**src/rtl/uart_pkg.sv**
```systemverilog
// Shared UART definitions: parity encodings, receiver/transmitter state
// encoding and the oversampling divider calculation.
package uart_pkg;

   localparam int unsigned PAR_NONE = 0;
   localparam int unsigned PAR_ODD  = 1;
   localparam int unsigned PAR_EVEN = 2;

   typedef enum logic [2:0] {IDLE, START, DATA, PARITY, STOP} uart_state_e;

   // Clocks per oversample tick, rounded to nearest.
   function automatic int unsigned calc_div(input int unsigned clk_freq,
                                            input int unsigned baud,
                                            input int unsigned oversample);
      int unsigned den;
      den = baud * oversample;
      return (clk_freq + den / 2) / den;
   endfunction

endpackage

```
**src/rtl/uart_baud_tick.sv**
```systemverilog
// Free-running divider producing a one-cycle tick every C_DIV clocks.
module uart_baud_tick #(
   parameter int unsigned C_DIV = 54
) (
   input  logic sysClk,
   input  logic sysRst,
   output logic oTick
);

   localparam int unsigned CW = (C_DIV > 1) ? $clog2(C_DIV) : 1;
   localparam logic [CW-1:0] LAST = CW'(C_DIV - 1);

   logic [CW-1:0] cnt_q;

   // Count 0..C_DIV-1 and wrap.
   always_ff @(posedge sysClk) begin
      if (sysRst) begin
         cnt_q <= '0;
      end else if (cnt_q == LAST) begin
         cnt_q <= '0;
      end else begin
         cnt_q <= cnt_q + 1'b1;
      end
   end

   assign oTick = (cnt_q == LAST);

endmodule

```
**src/rtl/uart_rx.sv**
```systemverilog
// UART receiver: oversampled start detection, LSB-first deserialisation,
// parity/stop checking and a valid/ready output with sticky overrun.
// Build option: define UART_RX_MAJORITY_EN for 2-of-3 voting around each
// bit decision point.
module uart_rx
   import uart_pkg::*;
#(
   parameter int unsigned C_CLK_FREQ        = 100000000,
   parameter int unsigned C_UART_BAUD       = 115200,
   parameter int unsigned C_UART_DATA_WIDTH = 8,
   parameter int unsigned C_UART_PARITY     = 1,
   parameter int unsigned C_UART_STOP       = 1,
   parameter int unsigned C_OVERSAMPLE      = 16
) (
   input  logic                         sysClk,
   input  logic                         sysRst,
   input  logic                         rx,
   output logic [C_UART_DATA_WIDTH-1:0] oData,
   output logic                         oValid,
   input  logic                         iReady,
   output logic                         oParityErr,
   output logic                         oFrameErr,
   output logic                         oOverrun,
   output logic                         oBusy
);

   localparam int unsigned DIV = calc_div(C_CLK_FREQ, C_UART_BAUD, C_OVERSAMPLE);
   localparam int unsigned W   = C_UART_DATA_WIDTH;
   localparam int unsigned SCW = $clog2(C_OVERSAMPLE);
   localparam int unsigned BCW = 4;
   localparam int unsigned MID = C_OVERSAMPLE / 2 - 1;
   localparam logic [SCW-1:0] SC_LAST = SCW'(C_OVERSAMPLE - 1);
`ifdef UART_RX_MAJORITY_EN
   // Last of the three votes lands one tick after mid-bit.
   localparam logic [SCW-1:0] SC_START = SCW'(MID + 1);
`else
   localparam logic [SCW-1:0] SC_START = SCW'(MID);
`endif

   logic rx_meta_q, rx_s_q;
   logic tick;
   logic bit_val;

   uart_state_e    state_q;
   logic [SCW-1:0] sc_q;
   logic [BCW-1:0] bc_q;
   logic [W-1:0]   shreg_q;
   logic           armed_q, par_err_q, frm_err_q;

   logic           parity_bad, done, done_ferr;

   logic [W-1:0]   data_q;
   logic           valid_q, perr_q, ferr_q, ovr_q;

   // Two-flop synchroniser for the asynchronous line, idle-high reset.
   always_ff @(posedge sysClk) begin
      if (sysRst) begin
         rx_meta_q <= 1'b1;
         rx_s_q    <= 1'b1;
      end else begin
         rx_meta_q <= rx;
         rx_s_q    <= rx_meta_q;
      end
   end

   uart_baud_tick #(
      .C_DIV (DIV)
   ) u_baud_tick (
      .sysClk (sysClk),
      .sysRst (sysRst),
      .oTick  (tick)
   );

`ifdef UART_RX_MAJORITY_EN
   logic [1:0] vote_q;

   // Keep the line value from the previous two ticks for voting.
   always_ff @(posedge sysClk) begin
      if (sysRst) begin
         vote_q <= 2'b11;
      end else if (tick) begin
         vote_q <= {vote_q[0], rx_s_q};
      end
   end

   assign bit_val = (vote_q[0] & vote_q[1]) | (vote_q[0] & rx_s_q) | (vote_q[1] & rx_s_q);
`else
   assign bit_val = rx_s_q;
`endif

   // Parity check and frame-completion detection.
   always_comb begin
      parity_bad = (C_UART_PARITY == PAR_EVEN) ? (^{shreg_q, bit_val}) : ~(^{shreg_q, bit_val});
      done       = tick && (state_q == STOP) && (sc_q == SC_LAST) &&
                   (bc_q == BCW'(C_UART_STOP - 1));
      done_ferr  = frm_err_q | ~bit_val;
   end

   // Receive FSM; after START every decision falls on the sc wrap.
   always_ff @(posedge sysClk) begin
      if (sysRst) begin
         state_q   <= IDLE;
         sc_q      <= '0;
         bc_q      <= '0;
         shreg_q   <= '0;
         armed_q   <= 1'b0;
         par_err_q <= 1'b0;
         frm_err_q <= 1'b0;
      end else if (tick) begin
         sc_q <= (sc_q == SC_LAST) ? '0 : sc_q + 1'b1;
         unique case (state_q)
            IDLE: begin
               if (rx_s_q) begin
                  armed_q <= 1'b1;
               end else if (armed_q) begin
                  sc_q      <= '0;
                  bc_q      <= '0;
                  par_err_q <= 1'b0;
                  frm_err_q <= 1'b0;
                  state_q   <= START;
               end
            end
            START: begin
               if (sc_q == SC_START) begin
                  if (bit_val) begin
                     state_q <= IDLE;
                  end else begin
                     sc_q    <= '0;
                     state_q <= DATA;
                  end
               end
            end
            DATA: begin
               if (sc_q == SC_LAST) begin
                  shreg_q <= {bit_val, shreg_q[W-1:1]};
                  if (bc_q == BCW'(W - 1)) begin
                     bc_q    <= '0;
                     state_q <= (C_UART_PARITY != PAR_NONE) ? PARITY : STOP;
                  end else begin
                     bc_q <= bc_q + 1'b1;
                  end
               end
            end
            PARITY: begin
               if (sc_q == SC_LAST) begin
                  par_err_q <= parity_bad;
                  state_q   <= STOP;
               end
            end
            STOP: begin
               if (sc_q == SC_LAST) begin
                  if (!bit_val) frm_err_q <= 1'b1;
                  if (bc_q == BCW'(C_UART_STOP - 1)) begin
                     state_q <= IDLE;
                     // A low stop bit (break) disarms until the line idles high.
                     armed_q <= bit_val;
                  end else begin
                     bc_q <= bc_q + 1'b1;
                  end
               end
            end
            default: state_q <= IDLE;
         endcase
      end
   end

   // Output register: load on completion, drop with overrun if unaccepted.
   always_ff @(posedge sysClk) begin
      if (sysRst) begin
         data_q  <= '0;
         valid_q <= 1'b0;
         perr_q  <= 1'b0;
         ferr_q  <= 1'b0;
         ovr_q   <= 1'b0;
      end else if (done) begin
         if (!valid_q || iReady) begin
            data_q  <= shreg_q;
            perr_q  <= par_err_q;
            ferr_q  <= done_ferr;
            valid_q <= 1'b1;
            if (valid_q) ovr_q <= 1'b0;
         end else begin
            ovr_q <= 1'b1;
         end
      end else if (valid_q && iReady) begin
         valid_q <= 1'b0;
         ovr_q   <= 1'b0;
      end
   end

   assign oData      = data_q;
   assign oValid     = valid_q;
   assign oParityErr = perr_q;
   assign oFrameErr  = ferr_q;
   assign oOverrun   = ovr_q;
   assign oBusy      = (state_q != IDLE);

endmodule

```
**config.mk**
```make
export PLATFORM = asap7
export DESIGN_NAME = uart_rx
export DESIGN_NICKNAME = d
export VERILOG_FILES = /design/src/rtl/uart_pkg.sv /design/src/rtl/uart_baud_tick.sv /design/src/rtl/uart_rx.sv
export SDC_FILE = /design/constraint.sdc
export NUM_CORES = 1
export LEC_CHECK = 0
export ABC_AREA = 1
export ABC_CLOCK_PERIOD_IN_PS = 280
export BUFFER_PORTS_ARGS = -buffer_cell BUFx2_ASAP7_75t_R
export CORE_MARGIN = 1
export CORE_UTILIZATION = 45
export CORNER = TC
export CTS_CLUSTER_SIZE = 25
export DETAILED_ROUTE_END_ITERATION = 6
export GPL_TIMING_DRIVEN = 0
export PLACE_DENSITY = 0.67
export SYNTH_ARGS = -nofsm -noshare
export SYNTH_HDL_FRONTEND = slang
export SYNTH_HIERARCHICAL = 1
export SYNTH_MINIMUM_KEEP_SIZE = 0
export SYNTH_SLANG_ARGS = --single-unit
export TNS_END_PERCENT = 5
```
**constraint.sdc**
```tcl
# times in ps, capacitances in fF
create_clock -name sysClk -period 280 [get_ports sysClk]
set_clock_uncertainty 20 [all_clocks]
set_input_delay 56 -clock sysClk [delete_from_list [all_inputs] [get_ports sysClk]]
set_output_delay 56 -clock sysClk [all_outputs]
set_load 0.5 [all_outputs]
```
**asap7_excerpts/config.mk**
```make
# Some lines of asap7/config.mk
# A value set with ?= is a default, which the design's own settings replace.
export DONT_USE_CELLS          = *x1p*_ASAP7* *xp*_ASAP7*
export DONT_USE_CELLS          += SDF* ICG*
export IO_PLACER_H             ?= M4
export IO_PLACER_V             ?= M5
export PLACE_DENSITY ?= 0.60
export MIN_ROUTING_LAYER       ?= M2
export MIN_CLK_ROUTING_LAYER   ?= M4
export MAX_ROUTING_LAYER       ?= M7
```
**asap7_excerpts/tech.lef**
```lef
# Some lines of asap7/lef/asap7_tech_1x_201209.lef
LAYER M1
  TYPE ROUTING ;
  DIRECTION VERTICAL ;
  PITCH 0.036 ;
  WIDTH 0.018 ;
END M1
LAYER M2
  TYPE ROUTING ;
  DIRECTION HORIZONTAL ;
  WIDTH 0.018 ;
  PITCH 0.045 0.036 ;
END M2
LAYER M3
  TYPE ROUTING ;
  DIRECTION VERTICAL ;
  PITCH 0.036 ;
  WIDTH 0.018 ;
END M3
LAYER M4
  TYPE ROUTING ;
  DIRECTION HORIZONTAL ;
  PITCH 0.048 ;
  WIDTH 0.024 ;
END M4
LAYER M5
  TYPE ROUTING ;
  DIRECTION VERTICAL ;
  PITCH 0.048 ;
  WIDTH 0.024 ;
END M5
LAYER M6
  TYPE ROUTING ;
  DIRECTION HORIZONTAL ;
  PITCH 0.064 ;
  WIDTH 0.032 ;
END M6
LAYER M7
  TYPE ROUTING ;
  DIRECTION VERTICAL ;
  PITCH 0.064 ;
  WIDTH 0.032 ;
  TYPE ROUTING ;
  DIRECTION VERTICAL ;
END M7
# Some lines of asap7/lef/asap7sc7p5t_28_R_1x_220121a.lef
SITE asap7sc7p5t
  CLASS CORE ;
  SIZE 0.054 BY 0.270 ;
END asap7sc7p5t
```
**asap7_excerpts/setRC.tcl**
```tcl
# Some lines of asap7/setRC.tcl
# Resistance in kohm and capacitance in fF, per um of wire. Final timing uses extracted values instead.
set_layer_rc -layer M2 -resistance 4.62311E-02 -capacitance 1.84542E-01
set_layer_rc -layer M3 -resistance 3.63251E-02 -capacitance 1.53955E-01
set_layer_rc -layer M4 -resistance 2.03083E-02 -capacitance 1.89434E-01
set_layer_rc -layer M5 -resistance 1.93005E-02 -capacitance 1.71593E-01
set_layer_rc -layer M6 -resistance 1.18619E-02 -capacitance 1.76146E-01
set_layer_rc -layer M7 -resistance 1.25311E-02 -capacitance 1.47030E-01
set_wire_rc -signal -resistance 3.23151E-02 -capacitance 1.73323E-01
set_wire_rc -clock -resistance 5.13971E-02 -capacitance 1.44549E-01
```
**asap7_excerpts/cells.lib**
```liberty
/* Parts of the Liberty data used for synthesis and timing (excerpt, values as in the source).
   Cells: for some kinds of gate, the type with the most total area after synthesis of the first
   run. It also covers part of the worst setup path after synthesis of the first run. Some of that
   path's arcs have their delay table, with only the index points near the path's slews and loads.
   Of an arc's conditions, only those that set its delay on the path are kept. The other tables are
   samples, cut to their first index points. All files have the units and conditions of the first.
   Other cells, attributes and tables are omitted. */
/* asap7/lib/NLDM/asap7sc7p5t_AO_RVT_TT_nldm_211120.lib.gz */
library (asap7sc7p5t_AO_RVT_TT_nldm_211120) {
  delay_model : table_lookup;
  capacitive_load_unit (1,ff);
  leakage_power_unit : "1pW";
  time_unit : "1ps";
  voltage_unit : "1V";
  input_threshold_pct_fall : 50;
  input_threshold_pct_rise : 50;
  nom_temperature : 25;
  nom_voltage : 0.7;
  output_threshold_pct_fall : 50;
  output_threshold_pct_rise : 50;
  slew_lower_threshold_pct_fall : 10;
  slew_lower_threshold_pct_rise : 10;
  slew_upper_threshold_pct_fall : 90;
  slew_upper_threshold_pct_rise : 90;
  operating_conditions (PVT_0P7V_25C) {
    process : 1;
    temperature : 25;
    voltage : 0.7;
  }
  lu_table_template (delay_template_7x7_x1) {
    variable_1 : input_net_transition;
    variable_2 : total_output_net_capacitance;
  }
  cell (AOI21x1_ASAP7_75t_R) {
    area : 0.11664;
    leakage_power () {
      value : 126.959;
    }
    pin (Y) {
      direction : output;
      function : "(!A1 * !B) + (!A2 * !B)";
      timing () {
        related_pin : "B";
        timing_sense : negative_unate;
        timing_type : combinational;
        when : "(A1 * !A2)";
        cell_rise (delay_template_7x7_x1) {
          index_1 ("20, 40");
          index_2 ("0.36, 0.72");
          values ( \
            "13.0771, 14.8806", \
            "16.8376, 19.17" \
          );
        }
      }
    }
    pin (A1) {
      direction : input;
      capacitance : 1.11252;
    }
    pin (A2) {
      direction : input;
      capacitance : 0.963289;
    }
    pin (B) {
      direction : input;
      capacitance : 1.13437;
    }
  }
}
/* asap7/lib/NLDM/asap7sc7p5t_INVBUF_RVT_TT_nldm_220122.lib.gz */
library (asap7sc7p5t_INVBUF_RVT_TT_nldm_211120) {
  lu_table_template (delay_template_7x7_x1) {
    variable_1 : input_net_transition;
    variable_2 : total_output_net_capacitance;
  }
  cell (BUFx6f_ASAP7_75t_R) {
    area : 0.1458;
    pin (Y) {
      direction : output;
      function : "A";
      timing () {
        related_pin : "A";
        timing_sense : positive_unate;
        timing_type : combinational;
        cell_fall (delay_template_7x7_x1) {
          index_1 ("20, 40");
          index_2 ("5.76, 11.52");
          values ( \
            "23.4789, 27.2467", \
            "29.6023, 33.501" \
          );
        }
      }
    }
    pin (A) {
      direction : input;
      capacitance : 1.20287;
    }
  }
  cell (INVx1_ASAP7_75t_R) {
    area : 0.04374;
    pin (Y) {
      direction : output;
      function : "!A";
      timing () {
        related_pin : "A";
        timing_sense : negative_unate;
        timing_type : combinational;
        cell_rise (delay_template_7x7_x1) {
          index_1 ("5, 10, 20");
          index_2 ("1.44, 2.88, 5.76");
          values ( \
            "9.84125, 15.5755, 26.9756", \
            "11.6159, 17.3129, 28.738", \
            "15.2686, 21.1646, 32.4575" \
          );
        }
      }
    }
    pin (A) {
      direction : input;
      capacitance : 0.619928;
    }
  }
}
/* asap7/lib/NLDM/asap7sc7p5t_OA_RVT_TT_nldm_211120.lib.gz */
library (asap7sc7p5t_OA_RVT_TT_nldm_211120) {
  lu_table_template (delay_template_7x7_x1) {
    variable_1 : input_net_transition;
    variable_2 : total_output_net_capacitance;
  }
  cell (OAI21x1_ASAP7_75t_R) {
    area : 0.11664;
    leakage_power () {
      value : 140.085;
    }
    pin (Y) {
      direction : output;
      function : "(!A1 * !A2) + (!B)";
      timing () {
        related_pin : "A2";
        timing_sense : negative_unate;
        timing_type : combinational;
        cell_fall (delay_template_7x7_x1) {
          index_1 ("40, 80, 160");
          index_2 ("0.72, 1.44");
          values ( \
            "14.0621, 16.9359", \
            "17.9028, 21.7487", \
            "22.6691, 27.8013" \
          );
        }
      }
    }
    pin (A1) {
      direction : input;
      capacitance : 1.1124;
    }
    pin (A2) {
      direction : input;
      capacitance : 0.952497;
    }
    pin (B) {
      direction : input;
      capacitance : 1.25069;
    }
  }
}
/* asap7/lib/NLDM/asap7sc7p5t_SEQ_RVT_TT_nldm_220123.lib */
library (asap7sc7p5t_SEQ_RVT_TT_nldm_220123) {
  lu_table_template (delay_template_7x7) {
    variable_1 : input_net_transition;
    variable_2 : total_output_net_capacitance;
  }
  power_lut_template (passive_power_template_7x1) {
    variable_1 : input_transition_time;
  }
  cell (DFFHQNx1_ASAP7_75t_R) {
    area : 0.2916;
    leakage_power () {
      value : 229.737;
    }
    pin (QN) {
      direction : output;
      function : "IQN";
      timing () {
        related_pin : "CLK";
        timing_sense : non_unate;
        timing_type : rising_edge;
        cell_rise (delay_template_7x7) {
          index_1 ("5, 10, 20");
          index_2 ("1.44, 2.88, 5.76");
          values ( \
            "51.7585, 59.6949, 73.0025", \
            "53.4897, 61.4278, 74.7336", \
            "56.7494, 64.6866, 77.9935" \
          );
        }
      }
    }
    pin (CLK) {
      direction : input;
      capacitance : 0.474736;
      internal_power () {
        when : "(!D * !QN)";
        fall_power (passive_power_template_7x1) {
          index_1 ("5, 10");
          values ( \
            "0.573837, 0.570405" \
          );
        }
      }
    }
    pin (D) {
      direction : input;
      capacitance : 0.558822;
    }
    ff (IQN,IQNN) {
      clocked_on : "CLK";
      next_state : "!D";
    }
  }
}
/* asap7/lib/NLDM/asap7sc7p5t_SIMPLE_RVT_TT_nldm_211120.lib.gz */
library (asap7sc7p5t_SIMPLE_RVT_TT_nldm_211120) {
  lu_table_template (delay_template_7x7_x1) {
    variable_1 : input_net_transition;
    variable_2 : total_output_net_capacitance;
  }
  cell (NAND2x1_ASAP7_75t_R) {
    area : 0.08748;
    leakage_power () {
      value : 91.2355;
    }
    pin (Y) {
      direction : output;
      function : "(!A) + (!B)";
    }
    pin (A) {
      direction : input;
      capacitance : 0.990183;
    }
    pin (B) {
      direction : input;
      capacitance : 0.990331;
    }
  }
  cell (NAND3x1_ASAP7_75t_R) {
    area : 0.16038;
    pin (Y) {
      direction : output;
      function : "(!A) + (!B) + (!C)";
      timing () {
        related_pin : "C";
        timing_sense : negative_unate;
        timing_type : combinational;
        cell_rise (delay_template_7x7_x1) {
          index_1 ("20, 40");
          index_2 ("5.76, 11.52, 23.04");
          values ( \
            "40.2917, 63.1723, 108.762", \
            "47.869, 70.7125, 116.105" \
          );
        }
      }
    }
    pin (A) {
      direction : input;
      capacitance : 1.29358;
    }
    pin (B) {
      direction : input;
      capacitance : 1.26033;
    }
    pin (C) {
      direction : input;
      capacitance : 1.208;
    }
  }
  cell (NOR2x1_ASAP7_75t_R) {
    area : 0.08748;
    pin (Y) {
      direction : output;
      function : "(!A * !B)";
      timing () {
        related_pin : "B";
        timing_sense : negative_unate;
        timing_type : combinational;
        cell_fall (delay_template_7x7_x1) {
          index_1 ("20, 40, 80");
          index_2 ("0.72, 1.44, 2.88");
          values ( \
            "11.6821, 14.8341, 19.867", \
            "15.2783, 19.5744, 26.2043", \
            "20.1884, 25.9605, 35.1044" \
          );
        }
      }
    }
    pin (A) {
      direction : input;
      capacitance : 1.00136;
    }
    pin (B) {
      direction : input;
      capacitance : 1.01718;
    }
  }
}
```
== After elaboration in Yosys (flattened, before gate mapping) ==
Cells that the tools add are included.
W data, S select, Z words.
Storage, ports and cells
  word-level logic and storage cells: 106
  register bits: 42
  output and inout bits: 13
  memories: 0
  ROM bits: 0
  RAM bits: 0
  bits in latches: 0
  bits of input ports: 4
Cells by class
  reduce and logical (&&, ||, !) cells: 24
  shift-type cells: 0
  div/mod/pow operators: 0
  bitwise gates (word level): 3
  muxes and demuxes: 40
  multiply operators: 0
  $add $sub $neg: 3
  order comparisons: 0
  eq/ne operators: 21
Operators with widths (number)
  $mux W4: 11
  $mux W3: 8
  $ne A2 B2 Y1 const B: 9
  $pmux W3 S5: 1
  $mux W1: 14
  $pmux W4 S3: 1
  $reduce_and A5 Y1: 2
  $reduce_and A9 Y1: 1
  $reduce_xor A9 Y1: 1
  $add A4 B1 Y4 const B: 2
  $eq A4 B3 Y1 const B: 2
  $pmux W4 S2: 1
  $reduce_and A7 Y1: 1
  $add A6 B1 Y6 const B: 1
  $eq A3 B2 Y1 const B: 2
  $eq A6 B6 Y1 const B: 1
  $ne A2 B1 Y1 const B: 3
  $pmux W1 S2: 3
  $reduce_and A2 Y1: 3
  $reduce_and A6 Y1: 1
  $reduce_bool A2 Y1: 3
  $reduce_bool A3 Y1: 2
  $eq A4 B4 Y1 const B: 1
  $logic_and A1 B1 Y1: 4
  12 further kinds: 13

== Depth between registers and ports, before layout ==
Gate-level depths: netlist of the first run.
  depth after elaboration: 6
  gate-level depth with buffers: 12
  depth with buffers taken out: 10

== By module ==
The synthesis of the first run kept the hierarchy.
Modules (own cells, without submodules)
  uart_rx: cells each 229, area each 30.210 µm², times used 1, sequential area each 10.498 µm²
  uart_baud_tick: cells each 33, area each 4.301 µm², times used 1, sequential area each 1.750 µm²

== Least setup slack after synthesis of the first run ==
OpenSTA, ideal clock, no wires.
  path type: register -> register
  from: reg u_baud_tick.cnt_q[4]
  to: reg bc_q[1]
  required time: 238.6 ps
  data arrival time: 273.0 ps
  slack: -34.4 ps
  setup time: 21.4 ps
  stages on the path, launching flop included: 10
  buffers on the path: 1
  period minus slack after synthesis: 314.4 ps
  path through: DFFHQNx1 > NOR2x1 > NAND2x1 > NOR2x1 > BUFx6f > INVx1 > AOI21x1 > NAND3x1 > OAI21x1 > AOI21x1
Between the ends
  word-level cells in the longest chain between the ends: 2
RTL lines
  from (decl): RTL line uart_baud_tick.sv:13  | logic [CW-1:0] cnt_q;
  from (signal assigned): RTL line uart_baud_tick.sv:22  | cnt_q <= cnt_q + 1'b1;
  $eq A6 B6 Y1: RTL line uart_baud_tick.sv:26  | assign oTick = (cnt_q == LAST);
  via tick: RTL line uart_rx.sv:41  | logic tick;
  $reduce_and A7 Y1 (no source line)
  to (signal assigned): RTL line uart_rx.sv:140  | bc_q <= bc_q + 1'b1;
  to (signal assigned): RTL line uart_rx.sv:158  | bc_q <= bc_q + 1'b1;
  to (decl): RTL line uart_rx.sv:46  | logic [BCW-1:0] bc_q;
The timed path passes the listed nets, and every way through them passes these cells.
A chain may end at the register's enable or synchronous reset.

== Final worst setup path of the first run ==
  from: reg state_q[1]
  to: reg state_q[0]
Between the ends
  word-level cells in the longest chain between the ends: 3
  elaborated cells on any way between the ends: 15
  those cells by class: eq/ne: 12; mux: 1; reduce/logical: 2
RTL lines
  from (decl): RTL line uart_rx.sv:44  | uart_state_e state_q;
  from (signal assigned): RTL line uart_rx.sv:138  | state_q <= (C_UART_PARITY != PAR_NONE) ? PARITY : STOP;
  $eq A3 B2 Y1 (tied with other cells): RTL line uart_rx.sv:111  | unique case (state_q)
  $ne A2 B2 Y1 (no source line) / $ne A2 B1 Y1 (equally long branches)
  $reduce_and A9 Y1 (no source line)
Several ways; a longest one is shown, not always the timed one.

== The excerpt's cells in the synthesized netlist of the first run ==
Cells by type
  DFFHQNx1: number 42, area of all instances 12.247 µm²
  AOI21x1: number 27, area of all instances 3.149 µm²
  OAI21x1: number 21, area of all instances 2.449 µm²
  NAND2x1: number 26, area of all instances 2.274 µm²
  NOR2x1: number 24, area of all instances 2.100 µm²
  INVx1: number 39, area of all instances 1.706 µm²
  NAND3x1: number 5, area of all instances 0.802 µm²
  BUFx6f: number 1, area of all instances 0.146 µm²
  types not in the excerpt (21): number 77, area of all instances 9.637 µm²
  all cells: number 262, area of all instances 34.511 µm²

== Cell delays on the worst setup path before layout of the first run ==
OpenSTA, ideal clock, no wires.
Launch
  path type: register -> register
  launch clock arrival: 0.0 ps
Arc by arc
  DFFHQNx1: pins CLK->QN, edge in and out rise->rise, slew at the input 0.0 ps, load capacitance 4.06 fF, arc delay 63.4 ps, output arrival 63.4 ps
  NOR2x1: pins B->Y, edge in and out rise->fall, slew at the input 46.8 ps, load capacitance 0.95 fF, arc delay 17.6 ps, output arrival 81.0 ps
  NAND2x1: pins A->Y, edge in and out fall->rise, slew at the input 18.0 ps, load capacitance 1.97 fF, arc delay 20.2 ps, output arrival 101.2 ps
  NOR2x1: pins B->Y, edge in and out rise->fall, slew at the input 25.3 ps, load capacitance 1.20 fF, arc delay 15.0 ps, output arrival 116.2 ps
  BUFx6f: pins A->Y, edge in and out fall->fall, slew at the input 20.5 ps, load capacitance 6.57 fF, arc delay 24.2 ps, output arrival 140.3 ps
  INVx1: pins A->Y, edge in and out fall->rise, slew at the input 12.3 ps, load capacitance 4.69 fF, arc delay 25.4 ps, output arrival 165.7 ps
  AOI21x1: pins B->Y, edge in and out rise->fall, slew at the input 43.4 ps, load capacitance 3.49 fF, arc delay 25.7 ps, output arrival 191.4 ps
  NAND3x1: pins C->Y, edge in and out fall->rise, slew at the input 29.9 ps, load capacitance 6.67 fF, arc delay 47.6 ps, output arrival 239.0 ps
  OAI21x1: pins A2->Y, edge in and out rise->fall, slew at the input 72.5 ps, load capacitance 1.13 fF, arc delay 19.3 ps, output arrival 258.3 ps
  AOI21x1: pins B->Y, edge in and out fall->rise, slew at the input 22.9 ps, load capacitance 0.56 fF, arc delay 14.7 ps, output arrival 273.0 ps
End of the path
  data arrival time: 273.0 ps
  required time: 238.6 ps
  slack: -34.4 ps

==> results of run 1 <==
-- power by group --
part           total (mW)  internal, mW  switching [mW]
registers           0.178         0.177        0.000894
clock network       0.160        0.0917          0.0683
logic              0.0156       0.00593         0.00962
total               0.353         0.275          0.0788
-- worst max-delay path, stage by stage, from the launching register on --
cell and delay, ps:
DFFHQNx1_ASAP7_75t_R 73, BUFx3_ASAP7_75t_R 28, INVx1_ASAP7_75t_R 18, NAND2x1_ASAP7_75t_R 17, BUFx6f_ASAP7_75t_R 25, INVx2_ASAP7_75t_R 12, OAI21x1_ASAP7_75t_R 16, NAND3x1_ASAP7_75t_R 23
BUFx3_ASAP7_75t_R 26, OAI21x1_ASAP7_75t_R 11, AOI21x1_ASAP7_75t_R 12
-- flip-flops by register name, indices dropped and copies added, names as in the netlist --
signal / cells
rx_meta_q: 1
oValid: 1
bc_q: 4
bit_val: 1
oParityErr: 1
shreg_q: 8
sc_q: 4
oData: 8
par_err_q: 1
armed_q: 1
frm_err_q: 1
oOverrun: 1
u_baud_tick/cnt_q: 6
oFrameErr: 1
state_q: 3
-- metrics by stage --
stage	setup TNS (ps)	hold slack, ps	util	instance area, sq um	worst slack [ps]
after CTS	-58.9	4.18	0.552	41.5	-14.0
after detailed placement	-680	27.4	0.502	37.7	-40.5
after global placement	-625	28.3	0.502	37.7	-37.3
after floorplan	-259	25.7	-	34.7	-19.5
after global routing	-309	3.18	0.554	41.6	-24.8
final	-53.6	5.65	0.554	41.6	-12.4
-- area by class of cell --
| type | instances | area [sq um] |
|---|---|---|
| tap | 64 | 1.87 |
| fill | 411 | 33.5 |
| clock inverter | 1 | 0.321 |
| inverter | 42 | 2.01 |
| buffer | 7 | 0.846 |
| sequential | 42 | 12.3 |
| clock buffer | 7 | 1.24 |
| multi-input combinational | 170 | 19.6 |
| timing repair buffer | 42 | 3.41 |
-- layer usage --
metal,vias to the layer above,wire length [microns]
M1,940,-
M2,1177,223
M3,60,259
M4,15,25
M5,0,12
M6,0,0
M7,-,0
-- synthesized netlist by cell type, types with 2 or more instances --
cell type,n
XNOR2x2_ASAP7_75t_R,4
OA21x2_ASAP7_75t_R,11
AO21x1_ASAP7_75t_R,7
OR2x2_ASAP7_75t_R,2
AND4x1_ASAP7_75t_R,2
NOR2x1_ASAP7_75t_R,24
INVx1_ASAP7_75t_R,39
AOI211x1_ASAP7_75t_R,9
OAI21x1_ASAP7_75t_R,21
XOR2x2_ASAP7_75t_R,10
NAND2x1_ASAP7_75t_R,26
DFFHQNx1_ASAP7_75t_R,42
AOI21x1_ASAP7_75t_R,27
NOR2x2_ASAP7_75t_R,3
BUFx12f_ASAP7_75t_R,2
AND2x2_ASAP7_75t_R,4
NAND3x1_ASAP7_75t_R,5
OR3x1_ASAP7_75t_R,3
INVx2_ASAP7_75t_R,2
NAND2x2_ASAP7_75t_R,3
BUFx2_ASAP7_75t_R,4
AOI221x1_ASAP7_75t_R,2
AND3x1_ASAP7_75t_R,4
-- repair_timing --
item | 4_1_cts | 5_1_grt
setup buffers | 23 | 1
hold endpoints to repair | 2 | 0
pin swaps | 5 | 4
gates resized for setup | 11 | 1
endpoints found under the setup margin | 27 | 22
hold buffers | 2 | 0
-- final timing paths --
kind         cells after the start  slack [ps]        from    endpoint
max                             10         -12  state_q[1]  state_q[0]
min                              3           6      iReady    oOverrun
max reg2reg                     10         -12  state_q[1]  state_q[0]
min reg2reg                      1          27   rx_meta_q     bit_val
-- kinds of logic after synthesis --
group	after synthesis	synth area share
flip-flops	42	0.355
AND/OR/NAND/NOR	78	0.221
XOR/XNOR	14	0.0651
buffers and inverters	50	0.0853
AO/OA/AOI/OAI	78	0.273
==> reports/summary.md, run 1 <==
### Critical path
• reg -> reg — classification of the worst setup path
• 306 ps — required arrival time at the worst endpoint
• flip-flop — kind of end point of the critical path
• 10 — largest fanout on the critical path
• 319 ps — data arrival at the endpoint of the critical path
• flip-flop — type of origin of the critical path

### CTS
• 44 ps — clock transition at the registers of the reported paths
• 2 — Max clock buf depth
• 5 — CTS buffer count
• 2 — H-tree depth
• BUFx2_ASAP7_75t_R — root buffer cell
• 42 — clock sinks
• built — clock tree from TritonCTS
• 58 ps — clock insertion delay at the later pin of the skew report

### Timing
• 0.753 — relative slew slack
• 3420 MHz — achievable frequency
• 292 ps — minimum clock period
• 10 — final setup violation count
• -12.4 ps — final worst-path setup slack
• 0 — pins over their slew limit
• true — unrepaired setup endpoints after global routing
• 79.1 ps — Slew @ Worst Pin
• 0 — Final Hold Viols
• 1.04 — period utilization

### Placement
• 342 — placed cell count
• 16 — number of buffers inserted by port buffering
• 387 microns — placed wire-length estimate after detailed placement
• 0.525 — routability congestion estimate from global placement

### Final layout
• 20.5% — layout overhead on the synthesized area
• 314 — Post-layout nets
• 0.347 — fraction of layout cells with a size suffix above 1
• 0 — final antenna diode count
• 375 — number of standard cells in the final layout excluding fillers
• DFFHQNx1_ASAP7_75t_R — leading cell type in the layout, fill and taps excluded
• DFFHQNx1_ASAP7_75t_R (41), INVx1_ASAP7_75t_R (35), BUFx2_ASAP7_75t_R (27), AOI21x1_ASAP7_75t_R (27), NAND2x1_ASAP7_75t_R (25) — leading cell types in the layout, fill and taps excluded

### Floorplanning
• 10.8 microns — chip width
• 116 sq um — Total Die Area
• 32 — number of rows created at floorplan
• 0.459 — initial cell density of the core
• 75.1 sq um — area inside the core boundary
• 10.8 microns — DIE HEIGHT
• 17 — top-level I/O count

### Global routing
• 2,168 — number of global-route vias before repair
• 0.0605 — aggregate global-route resource usage
• 0.132 — M2 Track Usage GR
• 20 — maximum number of pins on one net before global-route repair
• M2 — Most Crowded Layer GR
• 0.125 — Global Route M3 Usage
• 0 — remaining global-route overflow
• 896 microns — global-route wire length before repair
• 0.0201 — M4 Use GR

### Run status
• setup timing — violations in the final reports
• finished with violations — result of the run

### Detailed routing
• 2,192 — vias post-DR
• 4 — 1st-pass router iterations
• 1.39 microns — Wirelength per Cell
• 0 — residual DRC count
• 520 microns — Post-Route WL
• 5.85 — via/cell ratio
• 0 — number of antenna-violating nets in the routed design
• 50 — detailed router's first-iteration violation count

### Logic synthesis
• 42 — #FFs+latches synth
• 34.5 sq um — netlist area before placement
• 29 — library cells used by synthesis
• 262 — Gate Count Post-Synth
• 0 — fraction of synthesis flops using an asynchronous set or reset pin
• 33 — total number of yosys warnings
• DFFHQNx1_ASAP7_75t_R — Synth area leader
• 266 — syn_nets
• 0.355 — share of the synthesized area in the top cell type
• 0.132 sq um — mean post-synth cell area
• DFFHQNx1_ASAP7_75t_R — main flop type after synthesis
• 0.355 — sequential fraction of the synthesis area
• DFFHQNx1_ASAP7_75t_R (35%), AOI21x1_ASAP7_75t_R (9.1%), OAI21x1_ASAP7_75t_R (7.1%) — leading cell types by total area after synthesis

### Power
• 8500 nW/um^2 — cell area power density
• 353 uW — sum of internal, switching and leakage power
• 42.0 nW — leakage power
• 3610 uV — Max rail drop VDD

### Worst hold path
• in -> reg — Hold/Removal Path Class

### Job
• 0 — max-cap violation count

No activity file was read; power rests on OpenSTA's default activity.
==> run 2, diff against run 1 <==
--- a/config.mk
+++ b/config.mk
@@ -7,14 +7,14 @@
 export LEC_CHECK = 0
 export ABC_AREA = 1
 export ABC_CLOCK_PERIOD_IN_PS = 280
-export BUFFER_PORTS_ARGS = -buffer_cell BUFx2_ASAP7_75t_R
+export BUFFER_PORTS_ARGS = -buffer_cell BUFx4_ASAP7_75t_R
 export CORE_MARGIN = 1
-export CORE_UTILIZATION = 45
+export CORE_UTILIZATION = 54
 export CORNER = TC
 export CTS_CLUSTER_SIZE = 25
 export DETAILED_ROUTE_END_ITERATION = 6
 export GPL_TIMING_DRIVEN = 0
-export PLACE_DENSITY = 0.67
+export PLACE_DENSITY = 0.77
 export SYNTH_ARGS = -nofsm -noshare
 export SYNTH_HDL_FRONTEND = slang
 export SYNTH_HIERARCHICAL = 1
==> run 2 against run 1 <==
  * The run still ends with setup timing unresolved
  * Count of clock-buffer cells in the layout is 1 higher
  * Non-clock buffer count down 1
  * Worst hold slack worse by 1.9 ps
  * Clock power shrank 16%
  * Flip-flop and latch count did not move
  * Highest routed layer unchanged
==> reports/summary.md, run 2 (synthesis results as in run 1) <==
### Run status
• finished with violations — result of the run
• setup timing — violations in the final reports

### Global routing
• 0.0722 — aggregate global-route resource usage
• 0 — remaining global-route overflow
• 935 microns — global-route wire length before repair
• 2,224 — number of global-route vias before repair
• 14 — maximum number of pins on one net before global-route repair

### Timing
• 3420 MHz — achievable frequency
• -12.5 ps — final worst-path setup slack
• 1.04 — period utilization
• 292 ps — minimum clock period
• 0 — pins over their slew limit
• 79.8 ps — Slew @ Worst Pin
• 0 — Final Hold Viols
• 0.751 — relative slew slack
• true — unrepaired setup endpoints after global routing
• 19 — final setup violation count

### Final layout
• 41.9 sq um — area of all placed cells without fillers
• 21.3% — layout overhead on the synthesized area
• 313 — Post-layout nets
• DFFHQNx1_ASAP7_75t_R (41), INVx1_ASAP7_75t_R (34), AOI21x1_ASAP7_75t_R (27) — leading cell types in the layout, fill and taps excluded
• 0.348 — fraction of layout cells with a size suffix above 1
• DFFHQNx1_ASAP7_75t_R — leading cell type in the layout, fill and taps excluded
• 0 — final antenna diode count

### CTS
• BUFx2_ASAP7_75t_R — root buffer cell
• 2 — Max clock buf depth
• 56 ps — clock insertion delay at the later pin of the skew report
• built — clock tree from TritonCTS
• 2 — H-tree depth
• 5 — CTS buffer count
• 41 ps — clock transition at the registers of the reported paths
• 42 — clock sinks

### Power
• 7850 nW/um^2 — cell area power density
• 44.8 nW — leakage power
• 2880 uV — Max rail drop VDD

### Critical path
• 10 — R2R depth
• -12 ps — slack of the worst reg-to-reg path
• flip-flop — type of origin of the critical path
• 10 — largest fanout on the critical path
• state_q[0] — origin of the worst setup path
• flip-flop — kind of end point of the critical path
• state_q[0] — r2r startpoint
• state_q[1] — Crit Reg-Reg Endpoint
• 317 ps — data arrival at the endpoint of the critical path
• state_q[1] — termination of the worst setup path
• 305 ps — required arrival time at the worst endpoint
• reg -> reg — classification of the worst setup path

### Placement
• 398 microns — placed wire-length estimate after detailed placement
• 16 — number of buffers inserted by port buffering
• 38.0 sq um — total placed instance area
• 0.521 — routability congestion estimate from global placement
• -40.9 ps — pre-CTS setup slack

### Floorplanning
• 0.555 — initial cell density of the core
• 99.9 sq um — Total Die Area
• 9.99 microns — DIE HEIGHT
• 29 — number of rows created at floorplan
• 9.99 microns — chip width
• 62.2 sq um — area inside the core boundary
• 17 — top-level I/O count

### Detailed routing
• 224 microns — M2 layer wirelength in the final routing
• 557 microns — Post-Route WL
• 45 — detailed router's first-iteration violation count
• 0 — number of antenna-violating nets in the routed design
• 29 microns — M4 wire length
• 293 microns — M3 Routed Length
• 2,221 — vias post-DR
• 6.04 — via/cell ratio
• 1.51 microns — Wirelength per Cell
• 3 — 1st-pass router iterations
• M5 — max layer used
• 0 — residual DRC count

### Worst hold path
• in -> reg — Hold/Removal Path Class
• 2 — hold path depth

### Job
• 0 — max-cap violation count

## run 2: changes by cell type in the layout (fill, tap and decap cells not counted), moves of 2 or more
cell	previous run	this run
BUFx3_ASAP7_75t_R	24	19
BUFx2_ASAP7_75t_R	27	10
BUFx4f_ASAP7_75t_R	0	2
BUFx6f_ASAP7_75t_R	2	6
BUFx4_ASAP7_75t_R	0	15
## run 2: area by class of cell
type,instances,area [sq um]
clock buffers,8,1.12
well taps,58,1.69
plain buffers,7,0.846
multi-input cells,170,19.7
fillers,330,20.3
inverters,42,2.04
repair buffers,41,4.23
flip-flops and latches,42,12.3
## run 2: repair_timing
action | CTS | global route
endpoints found under the setup margin | 27 | 28
hold buffers | 1 | 0
setup buffers | 23 | 0
pin swaps | 9 | 3
gates resized for setup | 21 | 4
cloned | 1 | 0
hold endpoints to repair | 1 | 0
## run 2: how the worst min path moves through the flow
stage	from	end
2_1_floorplan	rx_meta_q	bit_val
3_3_place_gp	rx_meta_q	bit_val
3_5_place_dp	rx_meta_q	bit_val
4_1_cts	rx	rx_meta_q
5_1_grt	rx	rx_meta_q
6_report	rx	rx_meta_q
## run 2: through the flow
stage / hold slack (ps) / power, mW / setup TNS [ps] / utilization / cells
2_1_floorplan: 25.7 / 0.197 / -259 / - / 262
3_3_place_gp: 26.3 / 0.200 / -599 / 0.611 / 336
3_5_place_dp: 27.9 / 0.200 / -710 / 0.611 / 336
4_1_cts: 4.09 / 0.330 / -129 / 0.672 / 368
5_1_grt: 0.809 / 0.335 / -384 / 0.673 / 368
6_report: 3.74 / 0.328 / -131 / 0.673 / 368
## run 2: worst max-delay path, stage by stage, from the launching register on
cell                  delay [ps]
DFFHQNx1_ASAP7_75t_R          70
BUFx3_ASAP7_75t_R             25
AND2x2_ASAP7_75t_R            25
NAND2x1_ASAP7_75t_R           16
BUFx6f_ASAP7_75t_R            25
INVx2_ASAP7_75t_R             12
OAI21x1_ASAP7_75t_R           16
NAND3x1_ASAP7_75t_R           22
BUFx3_ASAP7_75t_R             26
OAI21x1_ASAP7_75t_R           11
AOI21x1_ASAP7_75t_R           13
## run 2: report_power, final
group          switching, mW  total (mW)  internal, mW  leakage [nW]
clock network         0.0605       0.135        0.0749          1.50
logic                0.00929      0.0150       0.00564          34.0
registers            0.00102       0.178         0.177          9.26
total                 0.0708       0.328         0.258          44.8
## run 2: routing by layer
layer  vias up  global-route usage
M1         938                   -
M7           -                   0
M2        1208               0.153
M5           0              0.0154
M4          16              0.0234
M6           0                   0
M3          59               0.156
==> run 3, diff against run 2 <==
==> constraint.sdc (replaced) <==
# times in ps, capacitances in fF
create_clock -name sysClk -period 280 [get_ports sysClk]
set_clock_uncertainty 20 [all_clocks]
set_input_delay 14 -clock sysClk [delete_from_list [all_inputs] [get_ports sysClk]]
set_output_delay 14 -clock sysClk [all_outputs]
set_load 0.5 [all_outputs]
==> run 3 against run 2 <==
  * The flow still finishes with violations (setup timing)
  * Clock power is essentially flat
  * Count of clock-buffer cells in the layout stayed put
  * Register-to-register slack got worse by 3 ps
  * Worst hold slack worse by 0.52 ps
  * Critical endpoint unchanged
  * Maximum frequency shrank 0.87%
  * Worst setup slack lost 2.6 ps
  * Utilization down 0.77 points
  * Via count grew 1.1%
  * Final cell count is the same
  * Non-clock buffer count stayed put
  * Critical path type unchanged
==> reports/summary.md, run 3 (synthesis results as in run 1) <==
### Run status
• finished with violations — result of the run
• setup timing — violations in the final reports

### Worst hold path
• sysRst — startpoint of the lowest-slack hold path
• in -> reg — Hold/Removal Path Class

### Final layout
• 0 — final antenna diode count
• 19.5 sq um — multi-input gate area in the final layout
• 335 — Filler cells
• 368 — number of standard cells in the final layout excluding fillers
• DFFHQNx1_ASAP7_75t_R — leading cell type in the layout, fill and taps excluded
• 313 — Post-layout nets
• 19.9% — layout overhead on the synthesized area
• DFFHQNx1_ASAP7_75t_R (41), INVx1_ASAP7_75t_R (36), AOI21x1_ASAP7_75t_R (27) — leading cell types in the layout, fill and taps excluded
• 0.332 — fraction of layout cells with a size suffix above 1
• 12.3 sq um — sequential cell area

### Critical path
• flip-flop — type of origin of the critical path
• 71 ps — maximum cell stage delay along the critical path
• 315 ps — required arrival time at the worst endpoint
• DFFHQNx1_ASAP7_75t_R — Worst path slowest cell
• u_baud_tick/cnt_q[1] — r2r startpoint
• flip-flop — kind of end point of the critical path
• 3 — number of buffer and inverter instances along the worst setup path
• 330 ps — data arrival at the endpoint of the critical path
• NAND2x1, NOR2x1, BUFx6f, INVx6, AOI21x1, NAND3x1, INVx2, NAND3x1, AOI21x1 — Critical Path, Cell by Cell
• u_baud_tick/cnt_q[1] — origin of the worst setup path
• reg -> reg — classification of the worst setup path
• -15 ps — slack of the worst reg-to-reg path
• simple AND/OR/NAND/NOR gates — family with the most delay on the worst path
• 4 — largest fanout on the critical path

### Timing
• 0.726 — relative slew slack
• 1.05 — period utilization
• 295 ps — minimum clock period
• 3.21 ps — Hold WS
• -15.0 ps — final worst-path setup slack
• 3390 MHz — achievable frequency
• 18 — final setup violation count
• 87.8 ps — Slew @ Worst Pin
• 0 — Final Hold Viols
• 0 — pins over their slew limit
• true — unrepaired setup endpoints after global routing

### Job
• 0 — max-cap violation count

### CTS
• 5 — CTS buffer count
• 42 — clock sinks
• built — clock tree from TritonCTS
• 2 — Max clock buf depth
• BUFx2_ASAP7_75t_R — root buffer cell
• 2 — H-tree depth
• 56 ps — clock insertion delay at the later pin of the skew report
• 42 ps — clock transition at the registers of the reported paths

### Placement
• 336 — placed cell count
• 16 — number of buffers inserted by port buffering
• 398 microns — placed wire-length estimate after detailed placement
• 0.521 — routability congestion estimate from global placement

### Detailed routing
• 0 — number of antenna-violating nets in the routed design
• 6.10 — via/cell ratio
• 0 — residual DRC count
• 35 — detailed router's first-iteration violation count
• 550 microns — Post-Route WL
• 2,246 — vias post-DR
• 1.49 microns — Wirelength per Cell
• 3 — 1st-pass router iterations

### Power
• 7970 nW/um^2 — cell area power density
• 330 uW — sum of internal, switching and leakage power
• 2880 uV — Max rail drop VDD
• 42.8 nW — leakage power

### Floorplanning
• 99.9 sq um — Total Die Area
• 17 — top-level I/O count
• 62.2 sq um — area inside the core boundary
• 29 — number of rows created at floorplan
• 9.99 microns — DIE HEIGHT
• 9.99 microns — chip width
• 0.555 — initial cell density of the core

### Global routing
• 932 microns — global-route wire length before repair
• 14 — maximum number of pins on one net before global-route repair
• 0.0717 — aggregate global-route resource usage
• 0 — remaining global-route overflow
• 2,196 — number of global-route vias before repair

[run 3: final timing paths]
path,end,cells past startpoint
hold reg to reg,bit_val,1
setup / recovery,state_q[1],9
hold / removal,shreg_q[2],4
setup reg to reg,state_q[1],9
[run 3: what timing repair did]
item	CTS	global route
endpoints found under the hold margin	28	0
setup endpoints to repair	27	29
hold buffers	8	0
pin swaps	7	1
setup buffers	16	0
gates resized for setup	13	2
gates cloned	1	0
[run 3: final cells by class]
| class | count | area share |
|---|---|---|
| clock buffer | 8 | 0.0271 |
| buffer | 7 | 0.0204 |
| multi-input combinational | 170 | 0.472 |
| sequential | 42 | 0.296 |
| timing repair buffer | 41 | 0.0948 |
| tap | 58 | 0.0409 |
| inverter | 42 | 0.0483 |
[run 3: worst min-delay path, cell delays in order]
cell and delay, ps:
BUFx2_ASAP7_75t_R 13, BUFx4_ASAP7_75t_R 24, BUFx2_ASAP7_75t_R 33, AOI211x1_ASAP7_75t_R 15
[run 3: metrics by stage]
stage | area (sq um) | TNS [ps] | worst slack (ps) | utilization
CTS | 41.3 | -131 | -13.5 | 0.665
detailed placement | 38.0 | -710 | -40.9 | 0.611
floorplan | 34.7 | -259 | -19.5 | -
finish | 41.4 | -155 | -15.0 | 0.666
global placement | 38.0 | -599 | -36.3 | 0.611
global route | 41.4 | -525 | -30.3 | 0.666
[run 3: power breakdown]
group | total [mW] | internal, mW | switching [mW]
logic | 0.0164 | 0.00670 | 0.00966
clock network | 0.135 | 0.0748 | 0.0606
registers | 0.178 | 0.177 | 0.00101
total | 0.330 | 0.259 | 0.0713
[run 3: routing by layer]
layer | wire [microns] | part of all wire | global-route usage
M3 | 281 | 0.51 | 0.150
M7 | 0 | 0 | 0
M4 | 33 | 0.060 | 0.0226
M5 | 9 | 0.016 | 0.0154
M2 | 226 | 0.41 | 0.158
M6 | 0 | 0 | 0
